The PDK used here is ASAP7 with modified .lib files: the timing, capacitance and power values were changed, while the .lef, .gds and wire RC files are unchanged. All results below are for the modified .lib, and differ from what the original PDK gives.

[src/rtl/trap_seq.sv]
// Machine-mode trap sequencer: walks ecall/mret through the CSR updates one
// write per cycle, stalling the pipeline and redirecting fetch at the end.
module trap_seq #(
  parameter int unsigned         XLEN        = 32,
  parameter int unsigned         CSR_AW      = 12,
  parameter logic [XLEN-1:0]     ECALL_CAUSE = 32'hb
) (
  input  logic              clk_i,
  input  logic              rst_n,
  input  logic              W_valid_i,
  input  logic              W_ecall_i,
  input  logic              W_mret_i,
  input  logic [XLEN-1:0]   W_pc_i,
  input  logic [XLEN-1:0]   csr_rdata_i,
  output logic [CSR_AW-1:0] csr_raddr_o,
  output logic              csr_we_o,
  output logic [CSR_AW-1:0] csr_waddr_o,
  output logic [XLEN-1:0]   csr_wdata_o,
  output logic              stall_o,
  output logic              flush_o,
  output logic              redirect_valid_o,
  output logic [XLEN-1:0]   redirect_pc_o,
  output logic              busy_o
);

  localparam logic [CSR_AW-1:0] CSR_MSTATUS = CSR_AW'(12'h300);
  localparam logic [CSR_AW-1:0] CSR_MTVEC   = CSR_AW'(12'h305);
  localparam logic [CSR_AW-1:0] CSR_MEPC    = CSR_AW'(12'h341);
  localparam logic [CSR_AW-1:0] CSR_MCAUSE  = CSR_AW'(12'h342);

  typedef enum logic [2:0] {
    IDLE,
    SAVE_EPC,
    SAVE_CAUSE,
    SAVE_STATUS,
    JUMP_TVEC,
    RESTORE_STATUS,
    JUMP_EPC
  } state_e;

  state_e            state_q, state_d;
  logic [XLEN-1:0]   epc_q, epc_d;
  logic              take_ecall, take_mret;
  logic [XLEN-1:0]   status_trap, status_ret;

  // A trigger seen while reset is asserted must not leak flush/stall.
  assign take_ecall = rst_n && (state_q == IDLE) && W_valid_i && W_ecall_i;
  assign take_mret  = rst_n && (state_q == IDLE) && W_valid_i && W_mret_i && !W_ecall_i;

  always_comb begin
    status_trap        = csr_rdata_i;
    status_trap[7]     = csr_rdata_i[3];
    status_trap[3]     = 1'b0;
    status_trap[12:11] = 2'b11;

    status_ret         = csr_rdata_i;
    status_ret[3]      = csr_rdata_i[7];
    status_ret[7]      = 1'b1;
    status_ret[12:11]  = 2'b11;
  end

  always_ff @(posedge clk_i) begin
    if (!rst_n) begin
      state_q <= IDLE;
      epc_q   <= '0;
    end else begin
      state_q <= state_d;
      epc_q   <= epc_d;
    end
  end

  always_comb begin
    state_d          = state_q;
    epc_d            = epc_q;
    csr_raddr_o      = '0;
    csr_we_o         = 1'b0;
    csr_waddr_o      = '0;
    csr_wdata_o      = '0;
    stall_o          = 1'b1;
    flush_o          = 1'b0;
    redirect_valid_o = 1'b0;
    redirect_pc_o    = '0;
    busy_o           = 1'b1;

    unique case (state_q)
      IDLE: begin
        busy_o  = 1'b0;
        stall_o = take_ecall || take_mret;
        flush_o = take_ecall || take_mret;
        if (take_ecall) begin
          state_d = SAVE_EPC;
          epc_d   = W_pc_i;
        end else if (take_mret) begin
          state_d = RESTORE_STATUS;
        end
      end
      SAVE_EPC: begin
        csr_we_o    = 1'b1;
        csr_waddr_o = CSR_MEPC;
        csr_wdata_o = epc_q;
        state_d     = SAVE_CAUSE;
      end
      SAVE_CAUSE: begin
        csr_we_o    = 1'b1;
        csr_waddr_o = CSR_MCAUSE;
        csr_wdata_o = ECALL_CAUSE;
        state_d     = SAVE_STATUS;
      end
      SAVE_STATUS: begin
        csr_raddr_o = CSR_MSTATUS;
        csr_we_o    = 1'b1;
        csr_waddr_o = CSR_MSTATUS;
        csr_wdata_o = status_trap;
        state_d     = JUMP_TVEC;
      end
      JUMP_TVEC: begin
        csr_raddr_o      = CSR_MTVEC;
        redirect_valid_o = 1'b1;
        redirect_pc_o    = {csr_rdata_i[XLEN-1:2], 2'b00};
        state_d          = IDLE;
      end
      RESTORE_STATUS: begin
        csr_raddr_o = CSR_MSTATUS;
        csr_we_o    = 1'b1;
        csr_waddr_o = CSR_MSTATUS;
        csr_wdata_o = status_ret;
        state_d     = JUMP_EPC;
      end
      JUMP_EPC: begin
        csr_raddr_o      = CSR_MEPC;
        redirect_valid_o = 1'b1;
        redirect_pc_o    = {csr_rdata_i[XLEN-1:2], 2'b00};
        state_d          = IDLE;
      end
      default: begin
        state_d = IDLE;
      end
    endcase
  end

endmodule

[config.mk]
export PLATFORM = asap7
export DESIGN_NAME = trap_seq
export DESIGN_NICKNAME = d
export VERILOG_FILES = /design/src/rtl/trap_seq.sv
export SDC_FILE = /design/constraint.sdc
export NUM_CORES = 1
export LEC_CHECK = 0
export BC_NLDM_LIB_FILES = /design/modified/asap7sc7p5t_AO_RVT_FF_nldm_211120.lib /design/modified/asap7sc7p5t_INVBUF_RVT_FF_nldm_220122.lib /design/modified/asap7sc7p5t_OA_RVT_FF_nldm_211120.lib /design/modified/asap7sc7p5t_SIMPLE_RVT_FF_nldm_211120.lib /design/modified/asap7sc7p5t_SEQ_RVT_FF_nldm_220123.lib
export BUFFER_PORTS_ARGS = -buffer_cell BUFx2_ASAP7_75t_R
export CAP_MARGIN = 15
export CORE_UTILIZATION = 45
export CORNER = BC
export DETAILED_ROUTE_END_ITERATION = 8
export GPL_TIMING_DRIVEN = 0
export PLACE_DENSITY = 0.83
export SLEW_MARGIN = 15
export SYNTH_ARGS = -nofsm -noshare
export SYNTH_HDL_FRONTEND = slang
export SYNTH_SLANG_ARGS = --single-unit
[constraint.sdc]
# times in ps, capacitances in fF
create_clock -name clk_i -period 150 [get_ports clk_i]
set_clock_uncertainty 20 [all_clocks]
set_input_delay 30 -clock clk_i [delete_from_list [all_inputs] [get_ports clk_i]]
set_output_delay 30 -clock clk_i [all_outputs]
set_load 3 [all_outputs]
[asap7_excerpts/config.mk]
# From asap7/config.mk (excerpt)
# The design's config.mk overrides what is set with ?=.
export DONT_USE_CELLS          = *x1p*_ASAP7* *xp*_ASAP7*
export DONT_USE_CELLS          += SDF* ICG*
export MIN_ROUTING_LAYER       ?= M2
export MIN_CLK_ROUTING_LAYER   ?= M4
export MAX_ROUTING_LAYER       ?= M7
[asap7_excerpts/tech.lef]
# From asap7/lef/asap7_tech_1x_201209.lef (excerpt)
LAYER M1
  TYPE ROUTING ;
  DIRECTION VERTICAL ;
  PITCH 0.036 ;
  WIDTH 0.018 ;
END M1
LAYER M2
  TYPE ROUTING ;
  DIRECTION HORIZONTAL ;
  WIDTH 0.018 ;
  PITCH 0.045 0.036 ;
END M2
LAYER M3
  TYPE ROUTING ;
  DIRECTION VERTICAL ;
  PITCH 0.036 ;
  WIDTH 0.018 ;
END M3
LAYER M4
  TYPE ROUTING ;
  DIRECTION HORIZONTAL ;
  PITCH 0.048 ;
  WIDTH 0.024 ;
END M4
LAYER M5
  TYPE ROUTING ;
  DIRECTION VERTICAL ;
  PITCH 0.048 ;
  WIDTH 0.024 ;
END M5
LAYER M6
  TYPE ROUTING ;
  DIRECTION HORIZONTAL ;
  PITCH 0.064 ;
  WIDTH 0.032 ;
END M6
LAYER M7
  TYPE ROUTING ;
  DIRECTION VERTICAL ;
  PITCH 0.064 ;
  WIDTH 0.032 ;
  TYPE ROUTING ;
  DIRECTION VERTICAL ;
END M7
# From asap7/lef/asap7sc7p5t_28_R_1x_220121a.lef (excerpt)
SITE asap7sc7p5t
  CLASS CORE ;
  SIZE 0.054 BY 0.270 ;
END asap7sc7p5t
[asap7_excerpts/setRC.tcl]
# From asap7/setRC.tcl (excerpt)
# kohm/um and fF/um, for estimates until the routed wires are extracted.
set_layer_rc -layer M2 -resistance 4.62311E-02 -capacitance 1.84542E-01
set_layer_rc -layer M3 -resistance 3.63251E-02 -capacitance 1.53955E-01
set_layer_rc -layer M4 -resistance 2.03083E-02 -capacitance 1.89434E-01
set_layer_rc -layer M5 -resistance 1.93005E-02 -capacitance 1.71593E-01
set_layer_rc -layer M6 -resistance 1.18619E-02 -capacitance 1.76146E-01
set_layer_rc -layer M7 -resistance 1.25311E-02 -capacitance 1.47030E-01
set_wire_rc -signal -resistance 3.23151E-02 -capacitance 1.73323E-01
set_wire_rc -clock -resistance 5.13971E-02 -capacitance 1.44549E-01
[asap7_excerpts/modified/cells.lib]
/* modified .lib (not the original values) */
/* Excerpt of the modified library that the flow read. It holds, for a selection of cell families,
   the type with the most instances after synthesis (run 1). It also covers part of the worst setup
   path after layout (run 1). Some of that path's arcs have their delay table, with only the index
   points near the path's slews and loads. Further tables are examples, with their first few index
   points only. All files have the units and conditions of the first. Everything else is left out.
   */
/* /design/modified/asap7sc7p5t_AO_RVT_FF_nldm_211120.lib (modified) */
library (asap7sc7p5t_AO_RVT_FF_nldm_211120) {
  delay_model : table_lookup;
  capacitive_load_unit (1,ff);
  leakage_power_unit : "1pW";
  time_unit : "1ps";
  voltage_unit : "1V";
  input_threshold_pct_fall : 50;
  input_threshold_pct_rise : 50;
  nom_voltage : 0.77;
  output_threshold_pct_fall : 50;
  output_threshold_pct_rise : 50;
  slew_lower_threshold_pct_fall : 10;
  slew_lower_threshold_pct_rise : 10;
  slew_upper_threshold_pct_fall : 90;
  slew_upper_threshold_pct_rise : 90;
  lu_table_template (delay_template_7x7_x1) {
    variable_1 : input_net_transition;
    variable_2 : total_output_net_capacitance;
  }
  power_lut_template (power_template_7x7_x1) {
    variable_1 : input_transition_time;
    variable_2 : total_output_net_capacitance;
  }
  cell (AO21x1_ASAP7_75t_R) {
    area : 0.08748;
    leakage_power () {
      value : 48.3889;
    }
    pin (Y) {
      direction : output;
      function : "(A1 * A2) + (B)";
      timing () {
        related_pin : "A1";
        timing_sense : positive_unate;
        timing_type : combinational;
        cell_rise (delay_template_7x7_x1) {
          index_1 ("5, 10");
          index_2 ("0.72, 1.44, 2.88");
          values ( \
            "7.01413, 8.30809, 10.6258", \
            "7.51357, 8.80964, 11.1242" \
          );
        }
      }
      internal_power () {
        related_pin : "B";
        when : "(!A1 * !A2)";
        rise_power (power_template_7x7_x1) {
          index_1 ("5, 10");
          index_2 ("0.72, 1.44, 2.88");
          values ( \
            "0.0934222, 0.0978173, 0.101629", \
            "0.0889365, 0.092553, 0.096498" \
          );
        }
      }
    }
    pin (A1) {
      direction : input;
      capacitance : 0.700609;
      rise_capacitance : 0.700609;
      fall_capacitance : 0.691105;
    }
    pin (A2) {
      direction : input;
      capacitance : 0.716615;
      rise_capacitance : 0.716615;
      fall_capacitance : 0.716421;
    }
    pin (B) {
      direction : input;
      capacitance : 0.716943;
      rise_capacitance : 0.708304;
      fall_capacitance : 0.716943;
    }
  }
}
/* /design/modified/asap7sc7p5t_INVBUF_RVT_FF_nldm_220122.lib (modified) */
library (asap7sc7p5t_INVBUF_RVT_FF_nldm_211120) {
  lu_table_template (delay_template_7x7_x1) {
    variable_1 : input_net_transition;
    variable_2 : total_output_net_capacitance;
  }
  cell (BUFx2_ASAP7_75t_R) {
    area : 0.0729;
    leakage_power () {
      value : 42.6195;
    }
    pin (Y) {
      direction : output;
      function : "A";
    }
    pin (A) {
      direction : input;
      capacitance : 0.536649;
      rise_capacitance : 0.536649;
      fall_capacitance : 0.536337;
    }
  }
  cell (BUFx6f_ASAP7_75t_R) {
    area : 0.1458;
    pin (Y) {
      direction : output;
      function : "A";
      timing () {
        related_pin : "A";
        timing_sense : positive_unate;
        timing_type : combinational;
        cell_rise (delay_template_7x7_x1) {
          index_1 ("5, 10, 20");
          index_2 ("2.88, 5.76, 11.52");
          values ( \
            "10.0616, 11.5905, 14.2342", \
            "11.4797, 13.0008, 15.6216", \
            "13.7614, 15.3001, 17.9322" \
          );
        }
        cell_fall (delay_template_7x7_x1) {
          index_1 ("5, 10, 20");
          index_2 ("2.88, 5.76, 11.52");
          values ( \
            "10.4959, 11.9637, 14.4303", \
            "12.0286, 13.4857, 15.9705", \
            "14.7965, 16.2762, 18.7155" \
          );
        }
      }
    }
    pin (A) {
      direction : input;
      capacitance : 1.23984;
      rise_capacitance : 1.23984;
      fall_capacitance : 1.23655;
    }
  }
  cell (INVx1_ASAP7_75t_R) {
    area : 0.04374;
    leakage_power () {
      value : 14.6773;
    }
    pin (Y) {
      direction : output;
      function : "!A";
    }
    pin (A) {
      direction : input;
      capacitance : 0.724739;
      rise_capacitance : 0.724699;
      fall_capacitance : 0.724739;
    }
  }
  cell (INVx5_ASAP7_75t_R) {
    area : 0.10206;
    pin (Y) {
      direction : output;
      function : "!A";
      timing () {
        related_pin : "A";
        timing_sense : negative_unate;
        timing_type : combinational;
        cell_fall (delay_template_7x7_x1) {
          index_1 ("5, 10");
          index_2 ("2.88, 5.76, 11.52");
          values ( \
            "2.96445, 3.94179, 5.84002", \
            "3.65201, 4.89745, 6.8891" \
          );
        }
      }
    }
    pin (A) {
      direction : input;
      capacitance : 3.42213;
      rise_capacitance : 3.42213;
      fall_capacitance : 3.41546;
    }
  }
}
/* /design/modified/asap7sc7p5t_OA_RVT_FF_nldm_211120.lib (modified) */
library (asap7sc7p5t_OA_RVT_FF_nldm_211120) {
  lu_table_template (delay_template_7x7_x1) {
    variable_1 : input_net_transition;
    variable_2 : total_output_net_capacitance;
  }
  power_lut_template (power_template_7x7_x1) {
    variable_1 : input_transition_time;
    variable_2 : total_output_net_capacitance;
  }
  cell (OA211x2_ASAP7_75t_R) {
    area : 0.11664;
    leakage_power () {
      value : 49.4415;
    }
    pin (Y) {
      direction : output;
      function : "(A1 * B * C) + (A2 * B * C)";
      internal_power () {
        related_pin : "C";
        when : "(!A1 * A2 * B)";
        rise_power (power_template_7x7_x1) {
          index_1 ("5, 10, 20");
          index_2 ("1.44, 2.88, 5.76");
          values ( \
            "0.16931, 0.173736, 0.180548", \
            "0.16774, 0.172016, 0.178887", \
            "0.165791, 0.169403, 0.171511" \
          );
        }
      }
    }
    pin (A1) {
      direction : input;
      capacitance : 0.481638;
      rise_capacitance : 0.477609;
      fall_capacitance : 0.481638;
    }
    pin (A2) {
      direction : input;
      capacitance : 0.507673;
      rise_capacitance : 0.50736;
      fall_capacitance : 0.507673;
    }
    pin (B) {
      direction : input;
      capacitance : 0.388945;
      rise_capacitance : 0.388945;
      fall_capacitance : 0.382959;
    }
    pin (C) {
      direction : input;
      capacitance : 0.398062;
      rise_capacitance : 0.398062;
      fall_capacitance : 0.390836;
    }
  }
  cell (OA21x2_ASAP7_75t_R) {
    area : 0.10206;
    pin (Y) {
      direction : output;
      function : "(A1 * B) + (A2 * B)";
      timing () {
        related_pin : "A2";
        timing_sense : positive_unate;
        timing_type : combinational;
        cell_fall (delay_template_7x7_x1) {
          index_1 ("5, 10");
          index_2 ("2.88, 5.76, 11.52");
          values ( \
            "13.1755, 15.9796, 20.9034", \
            "14.0909, 16.8924, 21.8185" \
          );
        }
      }
    }
    pin (A1) {
      direction : input;
      capacitance : 0.550338;
      rise_capacitance : 0.543007;
      fall_capacitance : 0.550338;
    }
    pin (A2) {
      direction : input;
      capacitance : 0.577156;
      rise_capacitance : 0.577156;
      fall_capacitance : 0.577095;
    }
    pin (B) {
      direction : input;
      capacitance : 0.566326;
      rise_capacitance : 0.566326;
      fall_capacitance : 0.560034;
    }
  }
}
/* /design/modified/asap7sc7p5t_SIMPLE_RVT_FF_nldm_211120.lib (modified) */
library (asap7sc7p5t_SIMPLE_RVT_FF_nldm_250407) {
  lu_table_template (delay_template_7x7) {
    variable_1 : input_net_transition;
    variable_2 : total_output_net_capacitance;
  }
  cell (AND2x4_ASAP7_75t_R) {
    area : 0.1458;
    pin (Y) {
      direction : output;
      function : "(A * B)";
      timing () {
        related_pin : "A";
        timing_sense : positive_unate;
        timing_type : combinational;
        cell_fall (delay_template_7x7) {
          index_1 ("5, 10");
          index_2 ("2.88, 5.76, 11.52");
          values ( \
            "8.84858, 10.2319, 12.5983", \
            "9.90165, 11.2852, 13.653" \
          );
        }
      }
    }
    pin (A) {
      direction : input;
      capacitance : 1.03803;
      rise_capacitance : 1.03803;
      fall_capacitance : 1.01723;
    }
    pin (B) {
      direction : input;
      capacitance : 1.00032;
      rise_capacitance : 0.99854;
      fall_capacitance : 1.00032;
    }
  }
  cell (AND3x1_ASAP7_75t_R) {
    area : 0.08748;
    cell_leakage_power : 41.9135;
    leakage_power () {
      value : 41.9135;
    }
    pin (Y) {
      direction : output;
      function : "(A * B * C)";
    }
    pin (A) {
      direction : input;
      capacitance : 0.601056;
      rise_capacitance : 0.600228;
      fall_capacitance : 0.601056;
    }
    pin (B) {
      direction : input;
      capacitance : 0.563451;
      rise_capacitance : 0.563451;
      fall_capacitance : 0.553174;
    }
    pin (C) {
      direction : input;
      capacitance : 0.593784;
      rise_capacitance : 0.593784;
      fall_capacitance : 0.5828;
    }
  }
  cell (NAND2x1_ASAP7_75t_R) {
    area : 0.08748;
    cell_leakage_power : 64.2601;
    leakage_power () {
      value : 64.2601;
    }
    pin (Y) {
      direction : output;
      function : "(!A) + (!B)";
      timing () {
        related_pin : "A";
        timing_sense : negative_unate;
        timing_type : combinational;
        cell_rise (delay_template_7x7) {
          index_1 ("5, 10");
          index_2 ("0.72, 1.44, 2.88");
          values ( \
            "5.11826, 6.43975, 9.00854", \
            "6.20003, 7.52941, 10.1157" \
          );
        }
      }
    }
    pin (A) {
      direction : input;
      capacitance : 1.21925;
      rise_capacitance : 1.21925;
      fall_capacitance : 1.1812;
    }
    pin (B) {
      direction : input;
      capacitance : 1.22102;
      rise_capacitance : 1.2192;
      fall_capacitance : 1.22102;
    }
  }
  cell (OR2x2_ASAP7_75t_R) {
    area : 0.08748;
    cell_leakage_power : 87.5752;
    leakage_power () {
      value : 87.5752;
    }
    pin (Y) {
      direction : output;
      function : "(A) + (B)";
    }
    pin (A) {
      direction : input;
      capacitance : 0.683202;
      rise_capacitance : 0.668198;
      fall_capacitance : 0.683202;
    }
    pin (B) {
      direction : input;
      capacitance : 0.68073;
      rise_capacitance : 0.68073;
      fall_capacitance : 0.68005;
    }
  }
  cell (OR2x6_ASAP7_75t_R) {
    area : 0.17496;
    pin (Y) {
      direction : output;
      function : "(A) + (B)";
      timing () {
        related_pin : "A";
        timing_sense : positive_unate;
        timing_type : combinational;
        cell_fall (delay_template_7x7) {
          index_1 ("5, 10");
          index_2 ("2.88, 5.76, 11.52");
          values ( \
            "10.668, 11.8611, 13.7983", \
            "11.559, 12.7493, 14.6872" \
          );
        }
      }
    }
    pin (A) {
      direction : input;
      capacitance : 1.32442;
      rise_capacitance : 1.32442;
      fall_capacitance : 1.32334;
    }
    pin (B) {
      direction : input;
      capacitance : 1.31877;
      rise_capacitance : 1.28921;
      fall_capacitance : 1.31877;
    }
  }
  cell (TIELOx1_ASAP7_75t_R) {
    area : 0.04374;
    cell_leakage_power : 1.35167;
    leakage_power () {
      value : 1.35167;
    }
    pin (L) {
      direction : output;
      function : "0";
    }
  }
}
/* /design/modified/asap7sc7p5t_SEQ_RVT_FF_nldm_220123.lib (modified) */
library (asap7sc7p5t_SEQ_RVT_FF_nldm_220123) {
  lu_table_template (delay_template_7x7) {
    variable_1 : input_net_transition;
    variable_2 : total_output_net_capacitance;
  }
  power_lut_template (passive_power_template_7x1) {
    variable_1 : input_transition_time;
  }
  cell (DFFHQNx1_ASAP7_75t_R) {
    area : 0.2916;
    leakage_power () {
      value : 144.67;
    }
    pin (QN) {
      direction : output;
      function : "IQN";
      timing () {
        related_pin : "CLK";
        timing_sense : non_unate;
        timing_type : rising_edge;
        cell_rise (delay_template_7x7) {
          index_1 ("10, 20, 40");
          index_2 ("1.44, 2.88");
          values ( \
            "25.1025, 28.6469", \
            "26.7963, 30.336", \
            "29.209, 32.7475" \
          );
        }
      }
    }
    pin (CLK) {
      direction : input;
      capacitance : 0.579431;
      rise_capacitance : 0.574368;
      fall_capacitance : 0.579431;
      internal_power () {
        when : "(!D * !QN)";
        fall_power (passive_power_template_7x1) {
          index_1 ("5, 10");
          values ( \
            "0.788333, 0.78197" \
          );
        }
      }
    }
    pin (D) {
      direction : input;
      capacitance : 0.689698;
      rise_capacitance : 0.689698;
      fall_capacitance : 0.687374;
    }
    ff (IQN,IQNN) {
      clocked_on : "CLK";
      next_state : "!D";
    }
  }
}
# results with the modified .lib
# The excerpt's cells in the synthesized netlist (run 1)
# synth_cell_usage
cell_type	n	area_um2
AO21x1	41	3.587
BUFx2	40	2.916
AND3x1	38	3.324
DFFHQNx1	35	10.206
INVx1	34	1.487
OA211x2	32	3.732
BUFx6f	6	0.875
OA21x2	5	0.510
OR2x2	5	0.437
NAND2x1	2	0.175
TIELOx1	1	0.044
other types (8)	45	4.811
total	284	32.105

# Slew, load and delay along the final worst setup path (run 1)
# Loads are pin plus wire capacitance. Wire resistance can move a delay away from a plain table lookup.
# layout_path_start
path_type	reg-to-output
launch_clock_arrival_ps	34.6
# layout_arcs
cell_type	pins	edge_in_out	input_wire_delay_ps	input_transition_ps	fanout	load_fF	arc_delay_ps
DFFHQNx1	CLK->QN	rise->rise	0.0	23.5	2	2.10	28.8
BUFx6f	A->Y	rise->rise	0.1	14.0	3	6.71	14.0
INVx5	A->Y	rise->fall	0.8	9.9	2	2.60	3.5
AND2x4	A->Y	fall->fall	0.2	4.0	1	0.73	7.6
OA21x2	A2->Y	fall->fall	0.1	2.9	4	4.76	14.4
BUFx6f	A->Y	fall->fall	0.3	11.8	5	5.91	13.8
OR2x6	A->Y	fall->fall	0.4	8.1	2	2.21	10.9
BUFx6f	A->Y	fall->fall	0.2	4.4	1	1.60	9.6
BUFx6f	A->Y	fall->fall	0.2	4.2	1	3.19	10.3
# layout_capture
arrival_ps	150.2
required_time_ps	100.0
slack_ps	-50.2

# results with the modified .lib
==> metrics.md, run 1 <==
| Metric | Value |
|---|---|
| Status | finished, violations left |
| Failing checks | setup timing |
| Max FO, Critical Path | 5 |
| Clk root buf | BUFx2 |
| Hold Path Depth | 3 |
| Synth top area cells | DFFHQNx1, OA211x2, AO21x1, AND3x1, AO32x1 |
| Fin util | about 80% |
| WS Path Type | reg2out |
| Nets | about 600 |
| Clock transition at path regs | 24 ps |
| Layout area overhead | 74.07% |
| Cell count after synthesis | 284 |
| Slowest CP cell | DFFHQNx1 |
| FF-to-FF setup slack | -7 ps |
| # rows | 30 |
| Hold Crit Class | in2reg |
| Latest clock arrival within the worst-skew pair | 35 ps |
| Period utilization | 133.5% |
| Share of the synthesized area in the top cell type | 31.79% |
| FILL cells | 320 |
| Reg2reg end | epc_q[28] |
| Number of global-route vias before repair | between 3000 and 4000 |
| Die area | 109.1 um2 |
| Yosys top cell by area | DFFHQNx1 |
| Critical Path End | csr_raddr_o[9] |
| Worst Path Arrival | between 150 and 200 ps |
| GRT Total Usage | approximately 13% |
| Critical Path Start | state_q[2] |
| Syn. warnings | 1 |
| Reg2Reg Depth | 7 |
| Largest net degree at the start of global routing | 15 |
| Final ANT Viol Nets | 0 |
| Initial Util | 47.35% |
| Max Freq | 4996 MHz |
| Maximum VDD drop | roughly 6.2 mV |
| Hold path startpoint | W_pc_i[13] |
| Post-Route WL | 1.251 mm |
| Via count | between 3000 and 4000 |
| H-tree levels | 2 |
| # setup viols final | 109 |
| Overflow after GRT | 0 |
| Worst r2r src | state_q[1] |
| Fin area | about 56 um2 |
| CTS max path bufs | 2 |
| Seq cells post-synth | 35 |
| Slowest Stage Delay on Critical Path | 29 ps |
| Tmin final | between 200 and 250 ps |
| CP Cell Sequence | BUFx6f -> INVx5 -> AND2x4 -> OA21x2 -> BUFx6f -> OR2x6 -> BUFx6f -> BUFx6f |
| Crit-path most repeated cell | BUFx6f |
| WP data required | approximately 100 ps |
| Die span in y | 10.45 um |
| Core Region | roughly 68 um2 |
| Power density over cell area | 19440 nW/um2 |
| Sink Count | 35 |
| DR iter-0 viols | 50 |
| Share of layout cells above drive strength 1 | 64.02% |
| Max-cap violations | 0 |
| Detailed Routing Iterations Pass 1 | 4 |
| Post-Syn Area | 32.11 um2 |
| CTS Buf Count | 5 |
| Residual DRC count | 0 |
| RSZ-0062 raised after global routing | true |
| Final Slew Violations | 0 |
| PortBufs | 145 |
| Final worst setup slack | -50.18 ps |
| Dpl cell area | 45.30 um2 |
| Leak | 25.53 nW |
| Post-DR vias/cell | around 6.8 |
| Ports | about 160 |
| Sequential share of the synthesized area | approximately a third |
| Yosys cell types | 19 |
| Rel. slew slack | between 90% and 100% |
| Wire length per cell | approximately 2.1 um |
| CTS tree | done |
| Average footprint of a synthesized cell | 0.1130 um2 |
| Final hold vios | 0 |
| Die X | 10.45 um |
| Worst Tran Pin Value | slightly above 30 ps |
| DP HPWL | 808.5 um |
| First-pass GRT wire length | 1.752 mm |
| Number of inserted diodes | 0 |
| Worst Setup End Kind | primary output |
| Crit start category | flip-flop |
| Gpl congestion | 0.5594 |
[worst min-delay path by stage]
| stage | endpoint | slack (ps) |
|---|---|---|
| final | epc_q[13] | 0.9 |
| after global routing | epc_q[7] | -0.4 |
| after CTS | epc_q[11] | 0.02 |
| after detailed placement | epc_q[7] | 18 |
| after global placement | epc_q[7] | 17 |
| after floorplan | epc_q[7] | 16 |
[layout make-up]
class | instances | area (um2) | share of cell area [%]
plain buffers | 48 | 4.753 | 8.505
clock buffers | 6 | 0.5103 | 0.9131
clock inverters | 1 | 0.05832 | 0.1044
inverters | 36 | 1.691 | 3.026
multi-input cells | 161 | 16.78 | 30.03
flip-flops and latches | 35 | 10.22 | 18.29
well taps | 60 | 1.750 | 3.131
tie cells | 16 | 0.6998 | 1.252
repair buffers | 225 | 19.42 | 34.75
[cell usage after synthesis, drive strengths merged]
| cell | count |
|---|---|
| BUF | 51 |
| AO21 | 41 |
| AND3 | 38 |
| INV | 36 |
| DFFHQN | 35 |
| OA211 | 32 |
| AO32 | 26 |
| AND2 | 8 |
| OA21 | 5 |
| OR2 | 5 |
| NAND2 | 3 |
| AND4 | 2 |
| AOI21 | 1 |
| TIELO | 1 |
[logic make-up (layout without fill, tap and decap cells)]
logic type      after synthesis  after routing  synth area share [%]
other cells                   1             16                0.1362
buf+inv                      87            316                 18.35
flops                        35             35                 31.79
simple gates                 56             56                 15.53
compound gates              105            105                 34.20
[worst max-delay path, delay by kind of cell (launching register included)]
family | cells | cell delay (ps)
AOI/OAI and AO/OA | 1 | 14
and+or+nand+nor | 2 | 18
DFF | 1 | 29
buffers and inverters | 5 | 51
[power breakdown]
part / switching, mW / internal [mW] / total (mW) / leakage, nW
sequential: 0.00935 / 0.411 / 0.421 / 5.54
clock: 0.128 / 0.0644 / 0.192 / 0.185
combinational: 0.222 / 0.252 / 0.474 / 19.8
[state kept, by name (all words and copies together) (netlist names)]
| register | count |
|---|---|
| state_q | 3 |
| epc_q | 32 |
[layer usage]
metal	up-vias	wire, um	global-route usage [%]
M6	0	0	0
M1	1465	-	-
M7	-	0	0
M5	0	88	6.758
M3	433	600	24.97
M4	103	180	5.325
M2	1998	382	25.28
[cell usage in the layout (no fill, tap or decap), drive strengths merged]
master  netlist  final
OA211        32     32
INV          36     37
AND4          2      2
AO32         26     26
BUF          51    279
AND2          8      8
AOI21         1      1
TIELO         1     16
OR2           5      5
NAND2         3      3
AND3         38     38
DFFHQN       35     35
OA21          5      5
AO21         41     41
[timing repair]
action                     CTS  global route
pin swaps                    9            10
hold endpoints to repair    34            20
gates resized for setup     93            47
cloned                       6             3
setup buffers                8            12
hold buffers                35            20
setup endpoints to repair   77           110
[metrics by stage]
stage / setup TNS, ps / total power [mW] / hold WS [ps] / std cells / setup WS [ps]
after floorplan: 0 / 0.6739 / 16.24 / 299 / 0.1693
after global placement: -323.8 / 0.7763 / 17.38 / 504 / -15.57
after detailed placement: -345.8 / 0.7788 / 17.76 / 504 / -16.02
after CTS: -3375 / 1.026 / 0.01570 / 558 / -47.13
after global routing: -3694 / 1.108 / -0.4336 / 588 / -53.88
final: -3355 / 1.086 / 0.9223 / 588 / -50.18
No activity file was read; power rests on OpenSTA's default activity.
==> run 2, diff against run 1 <==
CORE_UTILIZATION = 40   (was 45)
PLACE_DENSITY = 0.78   (was 0.83)
clock period = 175 ps   (was 150 ps; I/O delays follow)
# results with the modified .lib
==> metrics.md, run 2 (synthesis gave the netlist of run 1 again) <==
| Metric | Value |
|---|---|
| Clk root buf | BUFx2 |
| Rel. slew slack | 88.69% |
| Status | finished, violations left |
| Number of global-route vias before repair | 3542 |
| Final ANT Viol Nets | 0 |
| Leak | roughly 24 nW |
| Initial Util | 41.70% |
| Clock group share of total power | 17.4% |
| Max-cap violations | 0 |
| Top flop regs | epc_q (32), state_q (3) |
| Sw Share | 33.98% |
| Final Slew Violations | 0 |
| Residual DRC count | 0 |
| H-tree levels | 2 |
| WS Path Type | reg2out |
| Worst Setup End Kind | primary output |
| CTS max path bufs | 2 |
| Core Region | slightly below 80 um2 |
| PortBufs | 145 |
| Wire length per cell | 2.046 um |
| Latest clock arrival within the worst-skew pair | 34 ps |
| WP data required | about 120 ps |
| Fin Hold WS | a little under 5 ps |
| Hold Crit Class | in2reg |
| Largest Register | epc_q |
| Largest net degree at the start of global routing | 16 |
| Sink Count | 35 |
| Slowest Stage Delay on Critical Path | 28 ps |
| Sw Pwr | 301.3 uW |
| Detailed Routing Iterations Pass 1 | 4 |
| Most common cell after layout, fill and taps aside | BUFx2 |
| Post-place setup slack | -2.970 ps |
| Post-Route WL | 1.160 mm |
| Worst Tran Pin Value | 36.20 ps |
| First-pass GRT wire length | 1.753 mm |
| Gpl congestion | 0.5534 |
| Period utilization | 116.3% |
| Final hold vios | 0 |
| Die area | 120.1 um2 |
| Pint | 585.3 uW |
| WP buf/inv | 4 |
| Logic gate share of total power | 42.2% |
| CP Cell Sequence | INVx1 -> AND2x4 -> OA21x2 -> BUFx6f -> OR2x2 -> BUFx6f -> BUFx6f |
| Number of inserted diodes | 0 |
| DP HPWL | 816.2 um |
| RSZ-0062 raised after global routing | true |
| Overflow after GRT | 0 |
| Slowest CP cell | DFFHQNx1 |
| Max reg flops | 32 |
| Maximum VDD drop | approximately 4.7 mV |
| # rows | 32 |
| Crit-path most repeated cell | BUFx6f |
| Post-DR vias/cell | roughly 6.6 |
| Crit start category | flip-flop |
| Ports | 162 |
| Sequential share of power | 40.5% |
| Failing checks | setup timing |
| Max FO, Critical Path | 6 |
| Max Freq | 4912 MHz |
| Most frequent cells in the layout | BUFx2, BUFx6f, AO21x1 |
| Total Neg Setup Slack | -1445 ps |
| # setup viols final | 76 |
| Via count | ~3700 |
| CP top delay family | buffers and inverters |
| Power density over cell area | ~17000 nW/um2 |
| Nets | ~570 |
| Clock transition at path regs | 25 ps |
| CTS Buf Count | 5 |
| Layout area overhead | 66.89% |
| GRT Total Usage | a little under an eighth |
| Final worst setup slack | -28.58 ps |
| Share of layout cells above drive strength 1 | 61.63% |
| DR iter-0 viols | 99 |
| Worst Path Arrival | 149 ps |
| Die span in y | 10.96 um |
| Die X | 10.96 um |
| FILL cells | 408 |
| CTS tree | done |
| Tmin final | just over 200 ps |
==> run 2: cell count changes in the layout (fill, tap and decap cells not counted), moves of 2 or more <==
cell,previous run,this run
BUFx6f,51,46
BUFx4f,4,7
BUFx2,205,177
BUFx3,18,21
INVx3,2,0
INVx2,1,4
AND2x4,5,3
AND2x2,3,5
==> run 2: worst paths after layout <==
check                                 from             end  cells past startpoint  slack, ps
worst max register to register  state_q[2]       epc_q[28]                      8          2
worst min-delay path            W_pc_i[11]       epc_q[11]                      3          5
worst max-delay path            state_q[1]  csr_raddr_o[9]                      7        -29
worst min register to register    epc_q[7]        epc_q[7]                      2         18
==> run 2: area by class of cell <==
cell class	instances	area (um2)	share of cell area (%)
Timing Repair Buffer	199	17.32	32.33
Multi-Input combinational cell	161	16.46	30.72
Sequential cell	35	10.21	19.05
Buffer	48	4.841	9.034
Tap cell	64	1.866	3.483
Inverter	36	1.648	3.075
Tie cell	16	0.6998	1.306
Clock buffer	5	0.3645	0.6803
Clock inverter	3	0.1750	0.3265
==> run 2: tightest hold or removal path, stage by stage <==
cell and delay [ps]:
BUFx2 9, BUFx2 10, OA211x2 14
==> run 2: timing repair <==
| item | CTS | global route |
|---|---|---|
| setup buffers | 9 | 6 |
| gates resized for setup | 67 | 60 |
| hold endpoints to repair | 34 | 0 |
| setup endpoints to repair | 73 | 77 |
| hold buffers | 35 | 0 |
| pin swaps | 6 | 8 |
| gates cloned | 5 | 0 |
==> run 2: power groups by stage <==
stage	Sequential, mW	Combinational [mW]	Clock (mW)
final	0.359	0.374	0.154
after global routing	0.360	0.387	0.162
after CTS	0.359	0.347	0.153
after detailed placement	0.373	0.293	0
after global placement	0.373	0.290	0
after floorplan	0.372	0.203	0
==> run 2: metrics by stage <==
stage	power [mW]	utilization [%]	std cells	cell area, um2
finish	0.8866	69.60	567	53.58
global route	0.9082	69.60	567	53.58
CTS	0.8590	66.38	563	51.10
detailed placement	0.6659	58.71	508	45.20
global placement	0.6630	58.71	508	45.20
floorplan	0.5754	-	299	32.76
==> run 2: metal layers <==
metal | share of wire, % | wire length, um | GRT usage [%]
M3 | 47 | 549 | 22.22
M4 | 12 | 140 | 5.151
M7 | 0 | 0 | 0
M6 | 0 | 0 | 0
M2 | 34 | 397 | 23.53
M5 | 6.2 | 72 | 4.900
